The PDK used here is ASAP7 with modified .lib files: the timing, capacitance and power values were changed, while the .lef, .gds and wire RC files are unchanged. All results below are for the modified .lib, and differ from what the original PDK gives.

File: config.mk
export PLATFORM = asap7
export DESIGN_NAME = countdown_timer
export DESIGN_NICKNAME = d
export VERILOG_FILES = /design/src/rtl/countdown_timer_pkg.sv /design/src/rtl/countdown_timer_tick_gen.sv /design/src/rtl/countdown_timer.sv
export SDC_FILE = /design/constraint.sdc
export NUM_CORES = 1
export LEC_CHECK = 0
export BC_NLDM_LIB_FILES = /design/modified/asap7sc7p5t_AO_RVT_FF_nldm_211120.lib /design/modified/asap7sc7p5t_INVBUF_RVT_FF_nldm_220122.lib /design/modified/asap7sc7p5t_OA_RVT_FF_nldm_211120.lib /design/modified/asap7sc7p5t_SIMPLE_RVT_FF_nldm_211120.lib /design/modified/asap7sc7p5t_SEQ_RVT_FF_nldm_220123.lib
export BUFFER_PORTS_ARGS = -buffer_cell BUFx2_ASAP7_75t_R
export CORE_UTILIZATION = 40
export CORNER = BC
export DETAILED_ROUTE_END_ITERATION = 10
export PLACE_DENSITY_LB_ADDON = 0.25
export SYNTH_ARGS = -nofsm -noshare
export SYNTH_HDL_FRONTEND = slang
export SYNTH_HIERARCHICAL = 1
export SYNTH_MINIMUM_KEEP_SIZE = 0
export SYNTH_SLANG_ARGS = --single-unit
File: constraint.sdc
# times in ps, capacitances in fF
create_clock -name CLK -period 530 [get_ports CLK]
set_input_delay 132.5 -clock CLK [delete_from_list [all_inputs] [get_ports CLK]]
set_output_delay 132.5 -clock CLK [all_outputs]
set_load 1 [all_outputs]
File: src/rtl/countdown_timer_pkg.sv
// Shared types and BCD helpers for the two-digit countdown timer.
package countdown_timer_pkg;

  typedef enum logic [1:0] {
    IDLE = 2'd0,
    RUN  = 2'd1,
    HOLD = 2'd2
  } state_t;

  localparam logic [3:0] BCD_DIGIT_MAX = 4'd9;
  localparam int         BCD_WIDTH     = 8;

  // Clamp each BCD digit to 9 so an illegal nibble can never enter the counter.
  function automatic logic [BCD_WIDTH-1:0] bcd_saturate(input logic [BCD_WIDTH-1:0] value);
    logic [3:0] tens;
    logic [3:0] units;
    tens  = (value[7:4] > BCD_DIGIT_MAX) ? BCD_DIGIT_MAX : value[7:4];
    units = (value[3:0] > BCD_DIGIT_MAX) ? BCD_DIGIT_MAX : value[3:0];
    return {tens, units};
  endfunction

  function automatic logic [BCD_WIDTH-1:0] bcd_decrement(input logic [BCD_WIDTH-1:0] value);
    if (value[3:0] == 4'd0) begin
      return {value[7:4] - 4'd1, BCD_DIGIT_MAX};
    end
    return {value[7:4], value[3:0] - 4'd1};
  endfunction

endpackage

File: src/rtl/countdown_timer_tick_gen.sv
// Prescaler for the countdown timer: pulses tick once every PRESCALE enabled cycles.
module tick_gen #(
  parameter int unsigned PRESCALE = 12500000
) (
  input  logic CLK,
  input  logic RST,
  input  logic clear,
  input  logic enable,
  output logic tick
);

  localparam logic [23:0] LAST = 24'(PRESCALE - 1);

  logic [23:0] cnt;

  assign tick = enable && (cnt == LAST);

  // Clear wins over enable so a load or a fresh start always begins a full period.
  always_ff @(posedge CLK or posedge RST) begin
    if (RST) begin
      cnt <= 24'd0;
    end else if (clear) begin
      cnt <= 24'd0;
    end else if (enable) begin
      cnt <= tick ? 24'd0 : cnt + 24'd1;
    end
  end

endmodule

File: src/rtl/countdown_timer.sv
// Two-digit BCD countdown timer with load/start/pause control.
// Define COUNTDOWN_AUTORELOAD_EN to reload the last loaded value on reaching 00.
module countdown_timer
  import countdown_timer_pkg::*;
#(
  parameter int unsigned PRESCALE = 12500000
) (
  input  logic                 CLK,
  input  logic                 RST,
  input  logic                 LOAD,
  input  logic [BCD_WIDTH-1:0] LOAD_VAL,
  input  logic                 START,
  input  logic                 PAUSE,
  output logic [BCD_WIDTH-1:0] COUNT,
  output logic                 BUSY,
  output logic                 DONE
);

  state_t               state_q;
  state_t               state_d;
  logic [BCD_WIDTH-1:0] count_q;
  logic [BCD_WIDTH-1:0] count_d;
  logic                 done_q;
  logic                 done_d;
  logic                 tick;
  logic                 clear;
  logic                 enable;

`ifdef COUNTDOWN_AUTORELOAD_EN
  logic [BCD_WIDTH-1:0] reload_q;

  always_ff @(posedge CLK or posedge RST) begin
    if (RST) begin
      reload_q <= '0;
    end else if (LOAD) begin
      reload_q <= bcd_saturate(LOAD_VAL);
    end
  end
`endif

  // The edge that sees PAUSE or LOAD must not advance the prescaler.
  assign enable = (state_q == RUN) && !PAUSE && !LOAD;

  tick_gen #(
    .PRESCALE(PRESCALE)
  ) u_tick_gen (
    .CLK   (CLK),
    .RST   (RST),
    .clear (clear),
    .enable(enable),
    .tick  (tick)
  );

  always_ff @(posedge CLK or posedge RST) begin
    if (RST) begin
      state_q <= IDLE;
      count_q <= '0;
      done_q  <= 1'b0;
    end else begin
      state_q <= state_d;
      count_q <= count_d;
      done_q  <= done_d;
    end
  end

  always_comb begin
    state_d = state_q;
    count_d = count_q;
    done_d  = 1'b0;
    clear   = 1'b0;
    if (LOAD) begin
      state_d = IDLE;
      count_d = bcd_saturate(LOAD_VAL);
      clear   = 1'b1;
    end else begin
      unique case (state_q)
        IDLE: begin
          if (START && !PAUSE && (count_q != '0)) begin
            state_d = RUN;
            clear   = 1'b1;
          end
        end
        RUN: begin
          if (PAUSE) begin
            state_d = HOLD;
          end else if (tick) begin
            if (count_q == 8'h01) begin
              done_d  = 1'b1;
`ifdef COUNTDOWN_AUTORELOAD_EN
              count_d = reload_q;
`else
              count_d = '0;
              state_d = IDLE;
`endif
            end else begin
              count_d = bcd_decrement(count_q);
            end
          end
        end
        HOLD: begin
          if (START && !PAUSE) begin
            state_d = RUN;
          end
        end
        default: begin
          state_d = IDLE;
        end
      endcase
    end
  end

  assign COUNT = count_q;
  assign BUSY  = (state_q != IDLE);
  assign DONE  = done_q;

endmodule

File: asap7_excerpts/config.mk
# Excerpt of asap7/config.mk
# A value set with ?= is a default, which the design's own settings replace.
export DONT_USE_CELLS          = *x1p*_ASAP7* *xp*_ASAP7*
export DONT_USE_CELLS          += SDF* ICG*
export PLACE_DENSITY ?= 0.60
export MIN_ROUTING_LAYER       ?= M2
export MIN_CLK_ROUTING_LAYER   ?= M4
export MAX_ROUTING_LAYER       ?= M7
File: asap7_excerpts/tech.lef
# Excerpt of asap7/lef/asap7_tech_1x_201209.lef
LAYER M1
  TYPE ROUTING ;
  DIRECTION VERTICAL ;
  PITCH 0.036 ;
  WIDTH 0.018 ;
END M1
LAYER M2
  TYPE ROUTING ;
  DIRECTION HORIZONTAL ;
  WIDTH 0.018 ;
  PITCH 0.045 0.036 ;
END M2
LAYER M3
  TYPE ROUTING ;
  DIRECTION VERTICAL ;
  PITCH 0.036 ;
  WIDTH 0.018 ;
END M3
LAYER M4
  TYPE ROUTING ;
  DIRECTION HORIZONTAL ;
  PITCH 0.048 ;
  WIDTH 0.024 ;
END M4
LAYER M5
  TYPE ROUTING ;
  DIRECTION VERTICAL ;
  PITCH 0.048 ;
  WIDTH 0.024 ;
END M5
LAYER M6
  TYPE ROUTING ;
  DIRECTION HORIZONTAL ;
  PITCH 0.064 ;
  WIDTH 0.032 ;
END M6
LAYER M7
  TYPE ROUTING ;
  DIRECTION VERTICAL ;
  PITCH 0.064 ;
  WIDTH 0.032 ;
  TYPE ROUTING ;
  DIRECTION VERTICAL ;
END M7
# Excerpt of asap7/lef/asap7sc7p5t_28_R_1x_220121a.lef
SITE asap7sc7p5t
  CLASS CORE ;
  SIZE 0.054 BY 0.270 ;
END asap7sc7p5t
File: asap7_excerpts/setRC.tcl
# Excerpt of asap7/setRC.tcl
# kohm/um and fF/um, for estimates until the routed wires are extracted.
set_layer_rc -layer M2 -resistance 4.62311E-02 -capacitance 1.84542E-01
set_layer_rc -layer M3 -resistance 3.63251E-02 -capacitance 1.53955E-01
set_layer_rc -layer M4 -resistance 2.03083E-02 -capacitance 1.89434E-01
set_layer_rc -layer M5 -resistance 1.93005E-02 -capacitance 1.71593E-01
set_layer_rc -layer M6 -resistance 1.18619E-02 -capacitance 1.76146E-01
set_layer_rc -layer M7 -resistance 1.25311E-02 -capacitance 1.47030E-01
set_wire_rc -signal -resistance 3.23151E-02 -capacitance 1.73323E-01
set_wire_rc -clock -resistance 5.13971E-02 -capacitance 1.44549E-01
File: asap7_excerpts/modified/cells.lib
/* Modified .lib (not the original ASAP7 values) */
/* Excerpt of the modified library that the flow read. It holds, for a selection of cell families,
   the type with the most instances after synthesis of the first run. It also covers part of the
   worst setup path after layout of the first run. Delay tables are given for some arcs of that
   path, cut to the rows and columns near its slews and loads. Further tables are examples, with
   their first few index points only. Units and nominal conditions, the same in each file, are given
   once. Other cells, attributes and tables are omitted. */
/* /design/modified/asap7sc7p5t_AO_RVT_FF_nldm_211120.lib (modified) */
library (asap7sc7p5t_AO_RVT_FF_nldm_211120) {
  delay_model : table_lookup;
  capacitive_load_unit (1,ff);
  leakage_power_unit : "1pW";
  time_unit : "1ps";
  voltage_unit : "1V";
  nom_voltage : 0.77;
  lu_table_template (delay_template_7x7_x1) {
    variable_1 : input_net_transition;
    variable_2 : total_output_net_capacitance;
  }
  cell (AO21x1_ASAP7_75t_R) {
    area : 0.08748;
    leakage_power () {
      value : 54.13;
    }
    pin (Y) {
      direction : output;
      function : "(A1 * A2) + (B)";
      timing () {
        related_pin : "A1";
        timing_sense : positive_unate;
        timing_type : combinational;
        cell_rise (delay_template_7x7_x1) {
          index_1 ("5, 10, 20");
          index_2 ("0.72, 1.44, 2.88");
          values ( \
            "13.6591, 16.1789, 20.6923", \
            "14.6317, 17.1556, 21.663", \
            "16.242, 18.8121, 23.3674" \
          );
        }
      }
    }
    pin (A1) {
      direction : input;
      capacitance : 0.452606;
      rise_capacitance : 0.452606;
      fall_capacitance : 0.446466;
    }
    pin (A2) {
      direction : input;
      capacitance : 0.462946;
      rise_capacitance : 0.462946;
      fall_capacitance : 0.462821;
    }
    pin (B) {
      direction : input;
      capacitance : 0.463158;
      rise_capacitance : 0.457577;
      fall_capacitance : 0.463158;
    }
  }
}
/* /design/modified/asap7sc7p5t_INVBUF_RVT_FF_nldm_220122.lib (modified) */
library (asap7sc7p5t_INVBUF_RVT_FF_nldm_211120) {
  lu_table_template (delay_template_7x7_x1) {
    variable_1 : input_net_transition;
    variable_2 : total_output_net_capacitance;
  }
  cell (BUFx2_ASAP7_75t_R) {
    area : 0.0729;
    pin (Y) {
      direction : output;
      function : "A";
      timing () {
        related_pin : "A";
        timing_sense : positive_unate;
        timing_type : combinational;
        cell_fall (delay_template_7x7_x1) {
          index_1 ("5, 10");
          index_2 ("1.44, 2.88");
          values ( \
            "14.7346, 17.1661", \
            "16.5363, 18.9696" \
          );
        }
      }
    }
    pin (A) {
      direction : input;
      capacitance : 0.55396;
      rise_capacitance : 0.55396;
      fall_capacitance : 0.553638;
    }
  }
  cell (BUFx3_ASAP7_75t_R) {
    area : 0.08748;
    leakage_power () {
      value : 91.3255;
    }
    pin (Y) {
      direction : output;
      function : "A";
    }
    pin (A) {
      direction : input;
      capacitance : 0.665772;
      rise_capacitance : 0.665631;
      fall_capacitance : 0.665772;
    }
  }
  cell (INVx1_ASAP7_75t_R) {
    area : 0.04374;
    leakage_power () {
      value : 27.3976;
    }
    pin (Y) {
      direction : output;
      function : "!A";
      timing () {
        related_pin : "A";
        timing_sense : negative_unate;
        timing_type : combinational;
        cell_fall (delay_template_7x7_x1) {
          index_1 ("40, 80");
          index_2 ("2.88, 5.76");
          values ( \
            "20.7507, 30.2474", \
            "26.6633, 39.5459" \
          );
        }
      }
    }
    pin (A) {
      direction : input;
      capacitance : 0.683716;
      rise_capacitance : 0.683678;
      fall_capacitance : 0.683716;
    }
  }
}
/* /design/modified/asap7sc7p5t_OA_RVT_FF_nldm_211120.lib (modified) */
library (asap7sc7p5t_OA_RVT_FF_nldm_211120) {
  lu_table_template (delay_template_7x7_x1) {
    variable_1 : input_net_transition;
    variable_2 : total_output_net_capacitance;
  }
  cell (OA21x2_ASAP7_75t_R) {
    area : 0.10206;
    leakage_power () {
      value : 95.8983;
    }
    pin (Y) {
      direction : output;
      function : "(A1 * B) + (A2 * B)";
      timing () {
        related_pin : "A2";
        timing_sense : positive_unate;
        timing_type : combinational;
        cell_rise (delay_template_7x7_x1) {
          index_1 ("5, 10");
          index_2 ("1.44, 2.88");
          values ( \
            "21.1479, 24.6776", \
            "23.0637, 26.5929" \
          );
        }
      }
    }
    pin (A1) {
      direction : input;
      capacitance : 0.439033;
      rise_capacitance : 0.433185;
      fall_capacitance : 0.439033;
    }
    pin (A2) {
      direction : input;
      capacitance : 0.460428;
      rise_capacitance : 0.460428;
      fall_capacitance : 0.460379;
    }
    pin (B) {
      direction : input;
      capacitance : 0.451788;
      rise_capacitance : 0.451788;
      fall_capacitance : 0.446769;
    }
  }
}
/* /design/modified/asap7sc7p5t_SIMPLE_RVT_FF_nldm_211120.lib (modified) */
library (asap7sc7p5t_SIMPLE_RVT_FF_nldm_250407) {
  lu_table_template (delay_template_7x7) {
    variable_1 : input_net_transition;
    variable_2 : total_output_net_capacitance;
  }
  power_lut_template (power_template_7x7) {
    variable_1 : input_transition_time;
    variable_2 : total_output_net_capacitance;
  }
  cell (AND3x1_ASAP7_75t_R) {
    area : 0.08748;
    cell_leakage_power : 58.6789;
    leakage_power () {
      value : 58.6789;
    }
    pin (Y) {
      direction : output;
      function : "(A * B * C)";
    }
    pin (A) {
      direction : input;
      capacitance : 0.522658;
      rise_capacitance : 0.521938;
      fall_capacitance : 0.522658;
    }
    pin (B) {
      direction : input;
      capacitance : 0.489958;
      rise_capacitance : 0.489958;
      fall_capacitance : 0.481021;
    }
    pin (C) {
      direction : input;
      capacitance : 0.516334;
      rise_capacitance : 0.516334;
      fall_capacitance : 0.506782;
    }
  }
  cell (AND4x1_ASAP7_75t_R) {
    area : 0.10206;
    pin (Y) {
      direction : output;
      function : "(A * B * C * D)";
      timing () {
        related_pin : "D";
        timing_sense : positive_unate;
        timing_type : combinational;
        cell_rise (delay_template_7x7) {
          index_1 ("40, 80");
          index_2 ("2.88, 5.76, 11.52");
          values ( \
            "53.9186, 68.0059, 93.8828", \
            "57.6983, 71.9383, 98.0338" \
          );
        }
      }
    }
    pin (A) {
      direction : input;
      capacitance : 0.526072;
      rise_capacitance : 0.52511;
      fall_capacitance : 0.526072;
    }
    pin (B) {
      direction : input;
      capacitance : 0.491087;
      rise_capacitance : 0.491087;
      fall_capacitance : 0.482653;
    }
    pin (C) {
      direction : input;
      capacitance : 0.489689;
      rise_capacitance : 0.489689;
      fall_capacitance : 0.480506;
    }
    pin (D) {
      direction : input;
      capacitance : 0.504045;
      rise_capacitance : 0.504045;
      fall_capacitance : 0.494278;
    }
  }
  cell (NAND2x1_ASAP7_75t_R) {
    area : 0.08748;
    cell_leakage_power : 62.0694;
    leakage_power () {
      value : 62.0694;
    }
    pin (Y) {
      direction : output;
      function : "(!A) + (!B)";
      timing () {
        related_pin : "A";
        timing_sense : negative_unate;
        timing_type : combinational;
        cell_rise (delay_template_7x7) {
          index_1 ("5, 10");
          index_2 ("0.72, 1.44, 2.88");
          values ( \
            "8.68553, 10.9281, 15.2872", \
            "10.5213, 12.7772, 17.166" \
          );
        }
      }
    }
    pin (A) {
      direction : input;
      capacitance : 1.01424;
      rise_capacitance : 1.01424;
      fall_capacitance : 0.982591;
    }
    pin (B) {
      direction : input;
      capacitance : 1.01572;
      rise_capacitance : 1.0142;
      fall_capacitance : 1.01572;
    }
  }
  cell (NOR2x1_ASAP7_75t_R) {
    area : 0.08748;
    cell_leakage_power : 22.9365;
    leakage_power () {
      value : 22.9365;
    }
    pin (Y) {
      direction : output;
      function : "(!A * !B)";
    }
    pin (A) {
      direction : input;
      capacitance : 0.860658;
      rise_capacitance : 0.831673;
      fall_capacitance : 0.860658;
    }
    pin (B) {
      direction : input;
      capacitance : 0.87231;
      rise_capacitance : 0.87231;
      fall_capacitance : 0.870762;
    }
  }
  cell (NOR3x1_ASAP7_75t_R) {
    area : 0.16038;
    pin (Y) {
      direction : output;
      function : "(!A * !B * !C)";
      timing () {
        related_pin : "A";
        timing_sense : negative_unate;
        timing_type : combinational;
        cell_rise (delay_template_7x7) {
          index_1 ("20, 40");
          index_2 ("0.72, 1.44");
          values ( \
            "14.0527, 18.0041", \
            "17.3013, 22.379" \
          );
        }
      }
    }
    pin (A) {
      direction : input;
      capacitance : 1.13383;
      rise_capacitance : 1.13383;
      fall_capacitance : 1.13011;
    }
    pin (B) {
      direction : input;
      capacitance : 1.10323;
      rise_capacitance : 1.0643;
      fall_capacitance : 1.10323;
    }
    pin (C) {
      direction : input;
      capacitance : 1.07219;
      rise_capacitance : 1.02903;
      fall_capacitance : 1.07219;
    }
  }
  cell (OR3x1_ASAP7_75t_R) {
    area : 0.08748;
    cell_leakage_power : 32.763;
    leakage_power () {
      value : 32.763;
    }
    pin (Y) {
      direction : output;
      function : "(A) + (B) + (C)";
      timing () {
        related_pin : "C";
        timing_sense : positive_unate;
        timing_type : combinational;
        cell_fall (delay_template_7x7) {
          index_1 ("5, 10");
          index_2 ("0.72, 1.44, 2.88, 5.76");
          values ( \
            "27.0549, 30.5718, 36.4071, 46.5192", \
            "28.2665, 31.7821, 37.6158, 47.7353" \
          );
        }
      }
      internal_power () {
        related_pin : "C";
        rise_power (power_template_7x7) {
          index_1 ("5, 10");
          index_2 ("0.72, 1.44, 2.88");
          values ( \
            "0.337157, 0.34819, 0.357246", \
            "0.328764, 0.337537, 0.347929" \
          );
        }
      }
    }
    pin (A) {
      direction : input;
      capacitance : 0.522956;
      rise_capacitance : 0.522956;
      fall_capacitance : 0.521974;
    }
    pin (B) {
      direction : input;
      capacitance : 0.49055;
      rise_capacitance : 0.481168;
      fall_capacitance : 0.49055;
    }
    pin (C) {
      direction : input;
      capacitance : 0.517014;
      rise_capacitance : 0.50653;
      fall_capacitance : 0.517014;
    }
  }
  cell (TIEHIx1_ASAP7_75t_R) {
    area : 0.04374;
    cell_leakage_power : 0.441071;
    leakage_power () {
      value : 0.441071;
    }
    pin (H) {
      direction : output;
      function : "1";
    }
  }
  cell (XNOR2x2_ASAP7_75t_R) {
    area : 0.16038;
    pin (Y) {
      direction : output;
      function : "(A * B) + (!A * !B)";
      timing () {
        related_pin : "B";
        timing_sense : non_unate;
        timing_type : combinational;
        cell_rise (delay_template_7x7) {
          index_1 ("5, 10, 20, 40");
          index_2 ("1.44, 2.88, 5.76");
          values ( \
            "26.1617, 29.094, 34.334", \
            "28.0549, 30.9782, 36.2245", \
            "31.4532, 34.3746, 39.6249", \
            "36.0994, 39.0238, 44.2768" \
          );
        }
      }
    }
    pin (A) {
      direction : input;
      capacitance : 0.822502;
      rise_capacitance : 0.817631;
      fall_capacitance : 0.822502;
    }
    pin (B) {
      direction : input;
      capacitance : 0.770898;
      rise_capacitance : 0.770898;
      fall_capacitance : 0.697845;
    }
  }
  cell (XOR2x2_ASAP7_75t_R) {
    area : 0.16038;
    cell_leakage_power : 94.632;
    leakage_power () {
      value : 94.632;
    }
    pin (Y) {
      direction : output;
      function : "(A * !B) + (!A * B)";
      internal_power () {
        related_pin : "B";
        rise_power (power_template_7x7) {
          index_1 ("5, 10, 20");
          index_2 ("1.44, 2.88");
          values ( \
            "1.07641, 1.08766", \
            "1.06622, 1.07974", \
            "1.06045, 1.07313" \
          );
        }
      }
    }
    pin (A) {
      direction : input;
      capacitance : 0.756828;
      rise_capacitance : 0.698226;
      fall_capacitance : 0.756828;
    }
    pin (B) {
      direction : input;
      capacitance : 0.822122;
      rise_capacitance : 0.822122;
      fall_capacitance : 0.817152;
    }
  }
}
/* /design/modified/asap7sc7p5t_SEQ_RVT_FF_nldm_220123.lib (modified) */
library (asap7sc7p5t_SEQ_RVT_FF_nldm_220123) {
  lu_table_template (delay_template_7x7) {
    variable_1 : input_net_transition;
    variable_2 : total_output_net_capacitance;
  }
  power_lut_template (passive_power_template_7x1) {
    variable_1 : input_transition_time;
  }
  cell (DFFASRHQNx1_ASAP7_75t_R) {
    area : 0.37908;
    leakage_power () {
      value : 129.656;
    }
    pin (QN) {
      direction : output;
      function : "IQN";
      timing () {
        related_pin : "CLK";
        timing_sense : non_unate;
        timing_type : rising_edge;
        cell_rise (delay_template_7x7) {
          index_1 ("5, 10");
          index_2 ("0.72, 1.44");
          values ( \
            "38.0522, 41.6901", \
            "39.6128, 43.261" \
          );
        }
      }
    }
    pin (CLK) {
      direction : input;
      capacitance : 0.472963;
      rise_capacitance : 0.472963;
      fall_capacitance : 0.472781;
      internal_power () {
        when : "(!D * !RESETN * !SETN * !QN)";
        rise_power (passive_power_template_7x1) {
          index_1 ("5, 10, 20");
          values ( \
            "0.47499, 0.468117, 0.46146" \
          );
        }
      }
    }
    pin (D) {
      direction : input;
      capacitance : 0.586023;
      rise_capacitance : 0.586023;
      fall_capacitance : 0.58328;
    }
    pin (RESETN) {
      direction : input;
      capacitance : 0.754734;
      rise_capacitance : 0.754734;
      fall_capacitance : 0.752285;
    }
    pin (SETN) {
      direction : input;
      capacitance : 1.09459;
      rise_capacitance : 1.09238;
      fall_capacitance : 1.09459;
    }
    ff (IQN,IQNN) {
      clear : "!SETN";
      clocked_on : "CLK";
      next_state : "!D";
      preset : "!RESETN";
    }
  }
}
The following results are with the modified .lib, not the original.
# Word level (Yosys, flattened, before mapping)
# Cells that the tools add are included.
[totals]
romBits = 0
ff_bits = 35
ram_bits = 0
output_inout_bits = 10
in_bits = 13
word_cells = 70
latch_bits = 0
memories = 0
[op_classes]
order_cmp = 2
reduce_logical = 18
muxes = 33
div_mod_pow = 0
mul = 0
addsub = 3
bitwise_logic = 0
n_eq_ne = 9
shifts = 0
[ops]
columns = ["cell", "count"]
rows = [
  ["two-way mux 24 bit", 3],
  ["two-way mux 8 bit", 7],
  ["adder 24 x 1 -> 24 bit (second input constant)", 1],
  ["equality test 24 bit (second input constant)", 1],
  ["two-way mux 1 bit", 14],
  ["two-way mux 2 bit", 6],
  ["equality test 8 x 1 -> 1 bit (second input constant)", 1],
  ["> comparator 4 bit (second input constant)", 2],
  ["two-way mux 4 bit", 2],
  ["!= test 4 x 3 -> 1 bit (second input constant)", 2],
  ["AND reduction 4 bit", 2],
  ["nonzero test 2 bit", 4],
  ["nonzero test 8 bit", 1],
  ["subtractor 4 x 1 -> 4 bit (second input constant)", 2],
  ["!= test 3 bit (second input constant)", 2],
  ["case mux 2 bit (3 select lines)", 1],
  ["logical AND 1 bit", 5],
  ["zero test 4 bit", 1],
  ["AND reduction 3 bit", 1],
  ["nonzero test 3 bit", 1],
  ["equality test 2 x 1 -> 1 bit (second input constant)", 1],
  ["equality test 2 bit (second input constant)", 1],
  ["zero test 1 bit", 2],
  ["zero test 2 bit", 1],
  ["!= test 2 bit (second input constant)", 1],
]

# Depth between registers and ports, before layout
# Gate-level depths: netlist of the first run.
[depth]
word_depth = 14
depth_mapped = 12
depth_no_buf = 10

# Hierarchy
# The synthesis of the first run kept the hierarchy.
[modules_own_cells]
columns = ["module", "seq_area_each_um2", "n_inst", "area_per_inst_um2", "cells_each"]
rows = [
  ["tick_gen", 9.098, 1, 19.202, 122],
  ["countdown_timer", 4.170, 1, 11.329, 92],
]

# Worst setup path after synthesis of the first run
# OpenSTA, ideal clock, no wires.
[synth_timing]
path_type = "input port to flip-flop"
start = "input port PAUSE"
end = "register count_q[3], in the netlist COUNT[3]"
t_required_ps = 514.7
slack_ps = 90.8
n_path_buf = 2
path_stages = 11
arrival_time_ps = 423.9
setup_time_ps = 15.3
cell_sequence = "OR3x1 -> NOR2x1 -> INVx1 -> NOR3x1 -> AND4x1 -> BUFx6f -> AND4x1 -> BUFx3 -> AND3x1 -> XNOR2x2 -> OA21x2"
[synth_between]
elab_chain_cells = 6
word_cells_on_any_way = 7
cone_classes = "eq/ne: 1; reduce/logical: 6"
[synth_rtl]
columns = ["element", "line", "text"]
rows = [
  ["start, declared", "countdown_timer.sv:13", "input logic PAUSE,"],
  ["zero test 1 bit", "countdown_timer.sv:42", "assign enable = (state_q == RUN) && !PAUSE && !LOAD;"],
  ["logical AND 1 bit (2 in a row)", "countdown_timer.sv:42", ""],
  ["net enable", "countdown_timer.sv:27", "logic enable;"],
  ["logical AND 1 bit", "countdown_timer_tick_gen.sv:16", "assign tick = enable && (cnt == LAST);"],
  ["net tick", "countdown_timer.sv:25", "logic tick;"],
  ["nonzero test 2 bit (no line)", "n/a", ""],
  ["AND reduction 3 bit (no line)", "n/a", ""],
  ["end signal, assigned", "countdown_timer.sv:61", "count_q <= count_d;"],
  ["end, declared", "countdown_timer.sv:21", "logic [BCD_WIDTH-1:0] count_q;"],
]
# The timed path passes the listed nets, and every way through them passes these cells.
# A chain may end at the register's enable or synchronous reset.

# Worst setup path after layout of the first run
# Same ends and word-level chain as after synthesis.

# The excerpt's cells in the synthesized netlist of the first run
[synth_cell_usage]
columns = ["cell", "count", "area_um2"]
rows = [
  ["DFFASRHQNx1", 35, 13.268],
  ["INVx1", 22, 0.962],
  ["OR3x1", 17, 1.487],
  ["AND3x1", 15, 1.312],
  ["XOR2x2", 11, 1.764],
  ["NAND2x1", 10, 0.875],
  ["OA21x2", 9, 0.919],
  ["AO21x1", 9, 0.787],
  ["AND4x1", 8, 0.816],
  ["NOR2x1", 8, 0.700],
  ["XNOR2x2", 3, 0.481],
  ["BUFx3", 3, 0.262],
  ["BUFx2", 3, 0.219],
  ["TIEHIx1", 2, 0.087],
  ["NOR3x1", 1, 0.160],
  ["other types (19)", 58, 6.430],
  ["total", 214, 30.531],
]

# Worst setup path after layout of the first run, arc by arc
# Extracted parasitics: loads include the wires, and delays are computed at the effective capacitance, not at the whole load.
[layout_launch]
path_type = "input port to flip-flop"
port_arrival_ps = 132.5
[layout_path_arcs]
columns = ["cell", "arc", "edges", "wire_delay_in_ps", "in_slew_ps", "fanout", "load_cap_fF", "cell_delay_ps", "t_out_ps"]
rows = [
  ["BUFx2", "A->Y", "fall->fall", 0.1, 0.2, 3, 1.87, 13.7, 146.2],
  ["OR3x1", "C->Y", "fall->fall", 0.1, 8.9, 2, 1.58, 32.0, 178.4],
  ["NOR2x1", "B->Y", "fall->rise", 0.1, 18.4, 7, 5.28, 32.2, 210.7],
  ["INVx1", "A->Y", "rise->fall", 0.6, 56.8, 4, 3.38, 25.0, 236.4],
  ["NOR3x1", "A->Y", "fall->rise", 0.2, 32.8, 1, 0.65, 15.6, 252.2],
  ["AND4x1", "A->Y", "rise->rise", 0.1, 22.3, 5, 5.25, 62.6, 314.9],
  ["AND4x1", "D->Y", "rise->rise", 0.5, 62.7, 5, 3.73, 60.0, 375.5],
  ["AND3x1", "C->Y", "rise->rise", 0.6, 48.6, 1, 0.85, 36.1, 412.2],
  ["XNOR2x2", "B->Y", "rise->rise", 0.1, 17.2, 1, 0.58, 28.7, 441.0],
  ["OA21x2", "A2->Y", "rise->rise", 0.0, 9.1, 1, 0.74, 21.0, 462.0],
]
[layout_capture]
arrival_time_ps = 462.1
t_required_ps = 557.8
slack_ps = 95.7

The following results are with the modified .lib, not the original.
==> flow_metrics.tcl, run 1 <==
set metrics [dict create \
    run_status "finished, final reports clean" \
    first_pass_iters 3 \
    drive_above_1_share_pct 29.15 \
    row_count 32 \
    grt_overflow 0 \
    die_w_um 10.74 \
    via_per_inst 6.403 \
    clockRootBuffer "BUFx2" \
    cp-end-kind "register" \
    drc_errors 0 \
    synth_top_area_share_pct 43.46 \
    cts.sinks 35 \
    hold_path_class "reg -> reg" \
    fin_worst_skew_ps 3.658 \
    cts_resized 0 \
    dp.cells 327 \
    finalNonFillerCells 335 \
    ys_seq_area_share_pct 43.46 \
    synth_ff_type "DFFASRHQNx1" \
    peakVddDrop_mv 1.016 \
    async_flop_share_pct 100.0 \
    ys_seq_elements 35 \
    drv_slew 0 \
    areaGrowthSynthToFinish_pct 16.52 \
    ys_types 34 \
    nets 283 \
    crit_type "in -> reg" \
    min_period_over_period_pct 81.95 \
    wl_per_cell_um 1.540 \
    cp.required_ps 558 \
    grt_max_degree 25 \
    clk_path_buf_depth 2 \
    vias 2145 \
    setup_viol_count_final 0 \
    wirelength_um 516 \
    finalCriticalPeriod_ps 434.3 \
    post-cts-setup-buffers 0 \
    drv_cap 0 \
    syn_area_sq_um 30.53 \
    io_buffer_count 22 \
    yosysTopAreaCell "DFFASRHQNx1" \
    post-route-util_pct 47.36 \
    syn_avg_cell_area_sq_um 0.1427 \
    leakagePower_uw 0.01113 \
    grt_setup_unrepaired "no" \
    grt_pass1_vias 1952 \
    drt_iter0_markers 35 \
    crit_fanout 7 \
    hold_viol 0 \
    max_freq_mhz 2302 \
    tns_ps 0 \
    grt_use_total_pct 5.816 \
    dpl.hpwl_um 389 \
    cts_htree_levels 2 \
    power_per_cell_area_nw_per_um2 4783 \
    netlist_top_cells_area "DFFASRHQNx1, XOR2x2, OR3x1" \
    clkLatencyLatePin_ps 42 \
    clk_transition_reported_paths_ps 26 \
    detail-route-antenna-nets 0 \
    antenna_cells 0 \
    cts_tree "built" \
    die_area_sq_um 115.3 \
    core-area_sq_um 75.12 \
    start_util_pct 40.65 \
    cts_made_buffers 5 \
    tightest_slew_ps 158.8 \
    io_pins 23 \
    grt_pass1_wl_um 855 \
    postCtsHoldBufs 0 \
    yosysWarnings 33 \
    syn_inst 214 \
    slew_headroom_pct 50.37 \
    gp_congestion 0.5246 \
    die_h_um 10.74 \
    crit_arrival_ps 462 \
    startpoint_type "input pin" \
]
## Yosys cell counts, types with 3 or more instances
master and n:
BUFx3 3, AO32x1 3, XOR2x2 11, DFFASRHQNx1 35
NAND2x1 10, OR5x1 5, AND4x1 8, AO21x1 9
OR3x1 17, OAI21x1 7, OR4x1 8, BUFx2 3
AND3x1 15, NOR2x1 8, OA21x2 9, OR2x2 4
XNOR2x2 3, AND2x2 14, INVx1 22
## cell usage in the layout, fill, tap and decap left out, types with 7 or more instances in the layout
cell         synthesis  final
BUFx2                3     27
AND2x2              14     14
NAND2x1             10     10
INVx1               22     22
NOR2x1               8      8
OA21x2               9      9
DFFASRHQNx1         35     35
OAI21x1              7      7
AO21x1               9      9
OR3x1               17     17
AND4x1               8      8
TIEHIx1              2     35
AND3x1              15     15
XOR2x2              11     11
OR4x1                8      8
## power by group
group / internal (uW) / switching [uW]
combinational: 11.1 / 13.7
sequential: 87.1 / 3.38
clock: 21.6 / 33.3
total: 120 / 50.3
## metal layers
metal	vias to the layer above	part of all wire [%]	wire (um)	GRT usage (%)
M1	826	-	-	-
M2	1192	40	206	14.35
M3	108	47	242	10.56
M4	19	8.9	46	1.865
M5	0	4.1	21	1.938
M6	0	0	0	0
M7	-	0	0	0
## sequential cells by signal, summed over array words and instances (netlist names)
name            flops
COUNT               8
u_tick_gen/cnt     24
DONE                1
state_q             2
## final timing paths
path                                     from                 end  slack, ps  cells after the start
max                                     PAUSE            COUNT[3]         96                     10
min                        u_tick_gen/cnt[18]  u_tick_gen/cnt[18]         48                      1
max reg2reg                        state_q[1]            COUNT[3]        132                     10
min reg2reg                u_tick_gen/cnt[18]  u_tick_gen/cnt[18]         48                      1
max in group asynchronous                 RST  u_tick_gen/cnt[17]        374                      2
min in group asynchronous                 RST            COUNT[1]        104                      2
## final cells by class
class | count | area, sq um
Clock buffer | 6 | 0.5395
Clock inverter | 2 | 0.1312
Fill cell | 431 | 39.54
Inverter | 23 | 1.021
Multi-Input combinational cell | 147 | 15.53
Sequential cell | 35 | 13.27
Tap cell | 64 | 1.866
Tie cell | 35 | 1.531
Timing Repair Buffer | 23 | 1.691
## through the flow
stage | area (sq um) | power (uW) | hold WS, ps | setup WS, ps
finish | 35.58 | 170.2 | 48.11 | 95.68
global route | 35.58 | 175.7 | 50.04 | 87.36
CTS | 35.58 | 171.1 | 47.85 | 97.06
detailed placement | 34.90 | 118.1 | 47.84 | 53.98
global placement | 34.90 | 118.2 | 46.69 | 60.33
floorplan | 31.97 | 111.9 | 44.05 | 90.80
## critical path, cell delays in order
cell	delay (ps)
BUFx2	14
OR3x1	32
NOR2x1	32
INVx1	25
NOR3x1	16
AND4x1	63
AND4x1	60
AND3x1	36
XNOR2x2	29
OA21x2	21
## cell families after synthesis
kind of cell	synth area share [%]
and+or+nand+nor	28.61
AOI/OAI and AO/OA	14.33
DFF	43.46
buffers and inverters	5.396
xor gates and xnor gates	7.927
other	0.2865
No activity file was read; power rests on OpenSTA's default activity.
==> inputs of run 2 (changes only) <==
==> constraint.sdc (replaced) <==
# times in ps, capacitances in fF
create_clock -name CLK -period 360 [get_ports CLK]
set_input_delay 90 -clock CLK [delete_from_list [all_inputs] [get_ports CLK]]
set_output_delay 90 -clock CLK [all_outputs]
set_load 1 [all_outputs]
The following results are with the modified .lib, not the original.
==> flow_metrics.tcl, run 2 (synthesis gave the netlist of run 1 again) <==
set metrics [dict create \
    run_status "finished, final reports clean" \
    post-route-util_pct 48.97 \
    grt_use_total_pct 6.342 \
    drv_cap 0 \
    cts_resized 0 \
    io_pins 23 \
    r2r_cells 8 \
    grt_pass1_vias 2060 \
    post-cts-setup-buffers 0 \
    r2r-start "COUNT[2]" \
    gp_congestion 0.5412 \
    power_per_cell_area_nw_per_um2 6884 \
    regMostFlops "u_tick_gen/cnt" \
    dpl.hpwl_um 422.4 \
    grt_max_degree 25 \
    min_period_over_period_pct 93.59 \
    grt_overflow 0 \
    clk_path_buf_depth 2 \
    finalCriticalPeriod_ps 336.9 \
    setup_ws_ps 23.07 \
    cp_slowest_stage_delay_ps 61 \
    startpoint "COUNT[2]" \
    die_h_um 10.74 \
    slowest_stage "DFFASRHQNx1" \
    hold_path_class "reg -> reg" \
    largest_reg_flops 24 \
    antenna_cells 0 \
    detail-route-antenna-nets 0 \
    cp-end-kind "register" \
    peakVddDrop_mv 1.370 \
    tns_ps 0 \
    core-area_sq_um 75.12 \
    max_freq_mhz 2968 \
    drt_iter0_markers 81 \
    drc_errors 0 \
    clkLatencyLatePin_ps 43 \
    crit_type "reg -> reg" \
    die_area_sq_um 115.3 \
    drv_slew 0 \
    cts_tree "built" \
    grt_pass1_wl_um 923 \
    leakagePower_uw 0.01222 \
    io_buffer_count 22 \
    crit_arrival_ps 365 \
    regToRegSetupSlack_ps 23 \
    die_w_um 10.74 \
    critPathCapture "u_tick_gen/cnt[13]" \
    startpoint_type "register" \
    via_per_inst 6.388 \
    r2r_end "u_tick_gen/cnt[13]" \
    cts_htree_levels 2 \
    first_pass_iters 3 \
    drive_above_1_share_pct 33.10 \
    hold_viol 0 \
    cts.sinks 35 \
    cp_cell_sequence "AND4x1 > AOI211x1 > OR2x2 > NOR2x1 > OR4x1 > OR5x1 > XOR2x2 > AND2x2" \
    row_count 32 \
    place_ws_ps -5.995 \
    fin_worst_skew_ps 4.812 \
    setup_viol_count_final 0 \
    crit_fanout 7 \
    cts_made_buffers 5 \
    areaGrowthSynthToFinish_pct 20.49 \
    clk_transition_reported_paths_ps 28 \
    nets 296 \
    postCtsHoldBufs 0 \
    start_util_pct 40.65 \
    totalPowerFinal_uw 253.2 \
    layout_common_cells "DFFASRHQNx1, TIEHIx1, BUFx2" \
    wl_per_cell_um 1.615 \
    cp.required_ps 388 \
    nFillCells 402 \
    slew_headroom_pct 50.05 \
    tightest_slew_ps 159.8 \
    clockRootBuffer "BUFx2" \
    vias 2223 \
    grt_setup_unrepaired "no" \
    wirelength_um 562 \
]
==> run 2: critical path: cells and delay by family, from the launching register on <==
kind	cells	cell delay, ps
xor+xnor	1	33
simple gates	6	211
flops	1	61
compound gates	1	14
==> run 2: how the worst min path moves through the flow <==
stage                       startpoint            endpoint  depth (start not counted)
global placement    u_tick_gen/cnt[18]  u_tick_gen/cnt[18]                          1
detailed placement  u_tick_gen/cnt[18]  u_tick_gen/cnt[18]                          1
global route        u_tick_gen/cnt[18]  u_tick_gen/cnt[18]                          1
floorplan           u_tick_gen/cnt[18]  u_tick_gen/cnt[18]                          1
finish              u_tick_gen/cnt[18]  u_tick_gen/cnt[18]                          1
CTS                 u_tick_gen/cnt[18]  u_tick_gen/cnt[18]                          1
==> run 2: cell type report <==
class | instances | area [sq um] | share of cell area [%]
clock inverter | 2 | 0.1312 | 0.3567
sequential | 35 | 13.27 | 36.07
multi-input combinational | 147 | 15.59 | 42.37
tie | 35 | 1.531 | 4.162
tap | 64 | 1.866 | 5.073
clock buffer | 6 | 0.5395 | 1.467
inverter | 23 | 1.035 | 2.814
timing repair buffer | 36 | 2.829 | 7.689
==> run 2: layer usage <==
metal | routed length, um | share of wire, % | track usage (%) | up-vias
M1 | - | - | - | 852
M2 | 225 | 40 | 14.88 | 1252
M3 | 278 | 49 | 11.97 | 103
M4 | 38 | 6.8 | 2.188 | 16
M5 | 19 | 3.4 | 2.199 | 0
M6 | 0 | 0 | 0 | 0
M7 | 0 | 0 | 0 | -
==> run 2: metrics by stage <==
step | hold slack (ps) | cells | cell area [sq um]
floorplan | 44.05 | 247 | 32.05
global placement | 46.53 | 340 | 36.11
detailed placement | 47.20 | 340 | 36.11
CTS | 47.44 | 348 | 36.79
global route | 49.97 | 348 | 36.79
finish | 47.63 | 348 | 36.79
==> run 2: power by group <==
part / internal [uW] / switching, uW / total, uW
sequential: 128 / 4.40 / 133
clock: 31.8 / 49.4 / 81.2
combinational: 17.7 / 21.6 / 39.4
==> inputs of run 3 (changes only) <==
--- a/config.mk
+++ b/config.mk
@@ -10,7 +10,6 @@
 export CORE_UTILIZATION = 40
 export CORNER = BC
 export DETAILED_ROUTE_END_ITERATION = 10
-export PLACE_DENSITY_LB_ADDON = 0.25
 export SYNTH_ARGS = -nofsm -noshare
 export SYNTH_HDL_FRONTEND = slang
 export SYNTH_HIERARCHICAL = 1
The following results are with the modified .lib, not the original.
==> flow_metrics.tcl, run 3 (synthesis gave the netlist of run 1 again) <==
set metrics [dict create \
    leakagePower_uw 0.01230 \
    cp.required_ps 389 \
    p_int_uw 168.4 \
    sw_frac_of_total_pct 30.29 \
    min_period_over_period_pct 92.77 \
    drt_iter0_markers 57 \
    wirelength_um 565 \
    post-cts-setup-buffers 0 \
    drv_cap 0 \
    postCtsHoldBufs 0 \
    io_buffer_count 22 \
    setup_viol_count_final 0 \
    cp-end-kind "register" \
    hold_viol 0 \
    finalNonFillerCells 349 \
    grt_overflow 0 \
    cts_tree "built" \
    antenna_cells 0 \
    dpl.hpwl_um 424.3 \
    grt_pass1_wl_um 936 \
    wl_m4_um 38 \
    wl_per_cell_um 1.619 \
    power_per_cell_area_nw_per_um2 6565 \
    grt_use_total_pct 6.468 \
    nets 298 \
    start_util_pct 40.65 \
    nFillCells 438 \
    run_status "finished, final reports clean" \
    hold_ws_ps 47.42 \
    detail-route-antenna-nets 0 \
    peakVddDrop_mv 1.212 \
    cts_resized 0 \
    grt_setup_unrepaired "no" \
    areaGrowthSynthToFinish_pct 20.53 \
    grt_max_degree 25 \
    drc_errors 0 \
    die_w_um 10.74 \
    clk_transition_reported_paths_ps 25 \
    vias 2159 \
    top_layer_used "M5" \
    crit_fanout 7 \
    row_count 32 \
    largest_reg_flops 24 \
    clkLatencyLatePin_ps 41 \
    clk_path_buf_depth 2 \
    switchingPower_uw 73.17 \
    dr_wl_m3_um 279 \
    layout_common_cells "DFFASRHQNx1, TIEHIx1, BUFx2" \
    die_area_sq_um 115.3 \
    core-area_sq_um 75.12 \
    gp_congestion 0.5268 \
    regMostFlops "u_tick_gen/cnt" \
    clock_power_share_pct 28.8 \
    drive_above_1_share_pct 33.33 \
    p_comb_share_pct 16.3 \
    sequentialPowerShare_pct 54.9 \
    tightest_slew_ps 160.4 \
    totalPowerFinal_uw 241.6 \
    crit_type "reg -> reg" \
    via_per_inst 6.186 \
    fin_worst_skew_ps 3.041 \
    hold_path_class "reg -> reg" \
    first_pass_iters 3 \
    cts.sinks 35 \
    dp.cells 342 \
    drt-m2-wl_um 228 \
    grt_pass1_vias 2031 \
    cts_made_buffers 5 \
    drv_slew 0 \
    die_h_um 10.74 \
    startpoint_type "register" \
    max_freq_mhz 2994 \
    cts_htree_levels 2 \
    finalCriticalPeriod_ps 334.0 \
    crit_arrival_ps 363 \
    slew_headroom_pct 49.86 \
    clockRootBuffer "BUFx2" \
    io_pins 23 \
]
[run 3: cell types whose count changed in the layout (fill, tap and decap cells not counted)]
cell | before | now
BUFx3 | 14 | 16
BUFx2 | 27 | 28
BUFx8 | 1 | 0
INVx2 | 3 | 2
[run 3: area by class of cell]
type	count	area, sq um	share of cell area [%]
Multi-Input combinational cell	147	15.59	42.35
Sequential cell	35	13.27	36.05
Timing Repair Buffer	38	3.003	8.162
Tap cell	64	1.866	5.071
Tie cell	35	1.531	4.160
Inverter	23	1.035	2.813
Clock buffer	6	0.4374	1.189
Clock inverter	1	0.07290	0.1981
[run 3: path summary, 6_finish.rpt]
check	end	slack (ps)	start	cells after the start
max	u_tick_gen/cnt[11]	26	COUNT[2]	8
min	u_tick_gen/cnt[18]	47	u_tick_gen/cnt[18]	1
max reg2reg	u_tick_gen/cnt[11]	26	COUNT[2]	8
min reg2reg	u_tick_gen/cnt[18]	47	u_tick_gen/cnt[18]	1
max in group asynchronous	u_tick_gen/cnt[23]	246	RST	2
min in group asynchronous	COUNT[2]	64	RST	2
[run 3: worst max-delay path, stage by stage (launching register included)]
cell and delay, ps:
DFFASRHQNx1 61, AND4x1 43, AOI211x1 14, OR2x2 24, NOR2x1 22, OR4x1 49, OR5x1 49, XOR2x2 34
AND2x2 24
[run 3: power by group through the flow]
stage	Combinational, uW	Sequential, uW	Clock [uW]
floorplan	28.3	137	0
global placement	39.4	137	0
detailed placement	39.4	137	0
CTS	39.5	133	71.5
global route	42.1	133	75.6
finish	39.4	133	69.5
[run 3: stage by stage]
stage               util [%]  setup TNS [ps]  setup slack [ps]  instance area [sq um]
floorplan                  -          -45.57            -21.91                  32.05
global placement       48.31          -14.05            -6.777                  36.29
detailed placement     48.31          -20.34            -5.742                  36.29
CTS                    48.99               0             25.03                  36.80
global route           48.99               0             14.79                  36.80
finish                 48.99               0             26.01                  36.80
[run 3: routing by layer]
metal / GRT usage, % / vias up
M1: - / 855
M2: 15.07 / 1198
M3: 12.58 / 87
M4: 2.009 / 19
M5: 2.087 / 0
M6: 0 / 0
M7: 0 / -
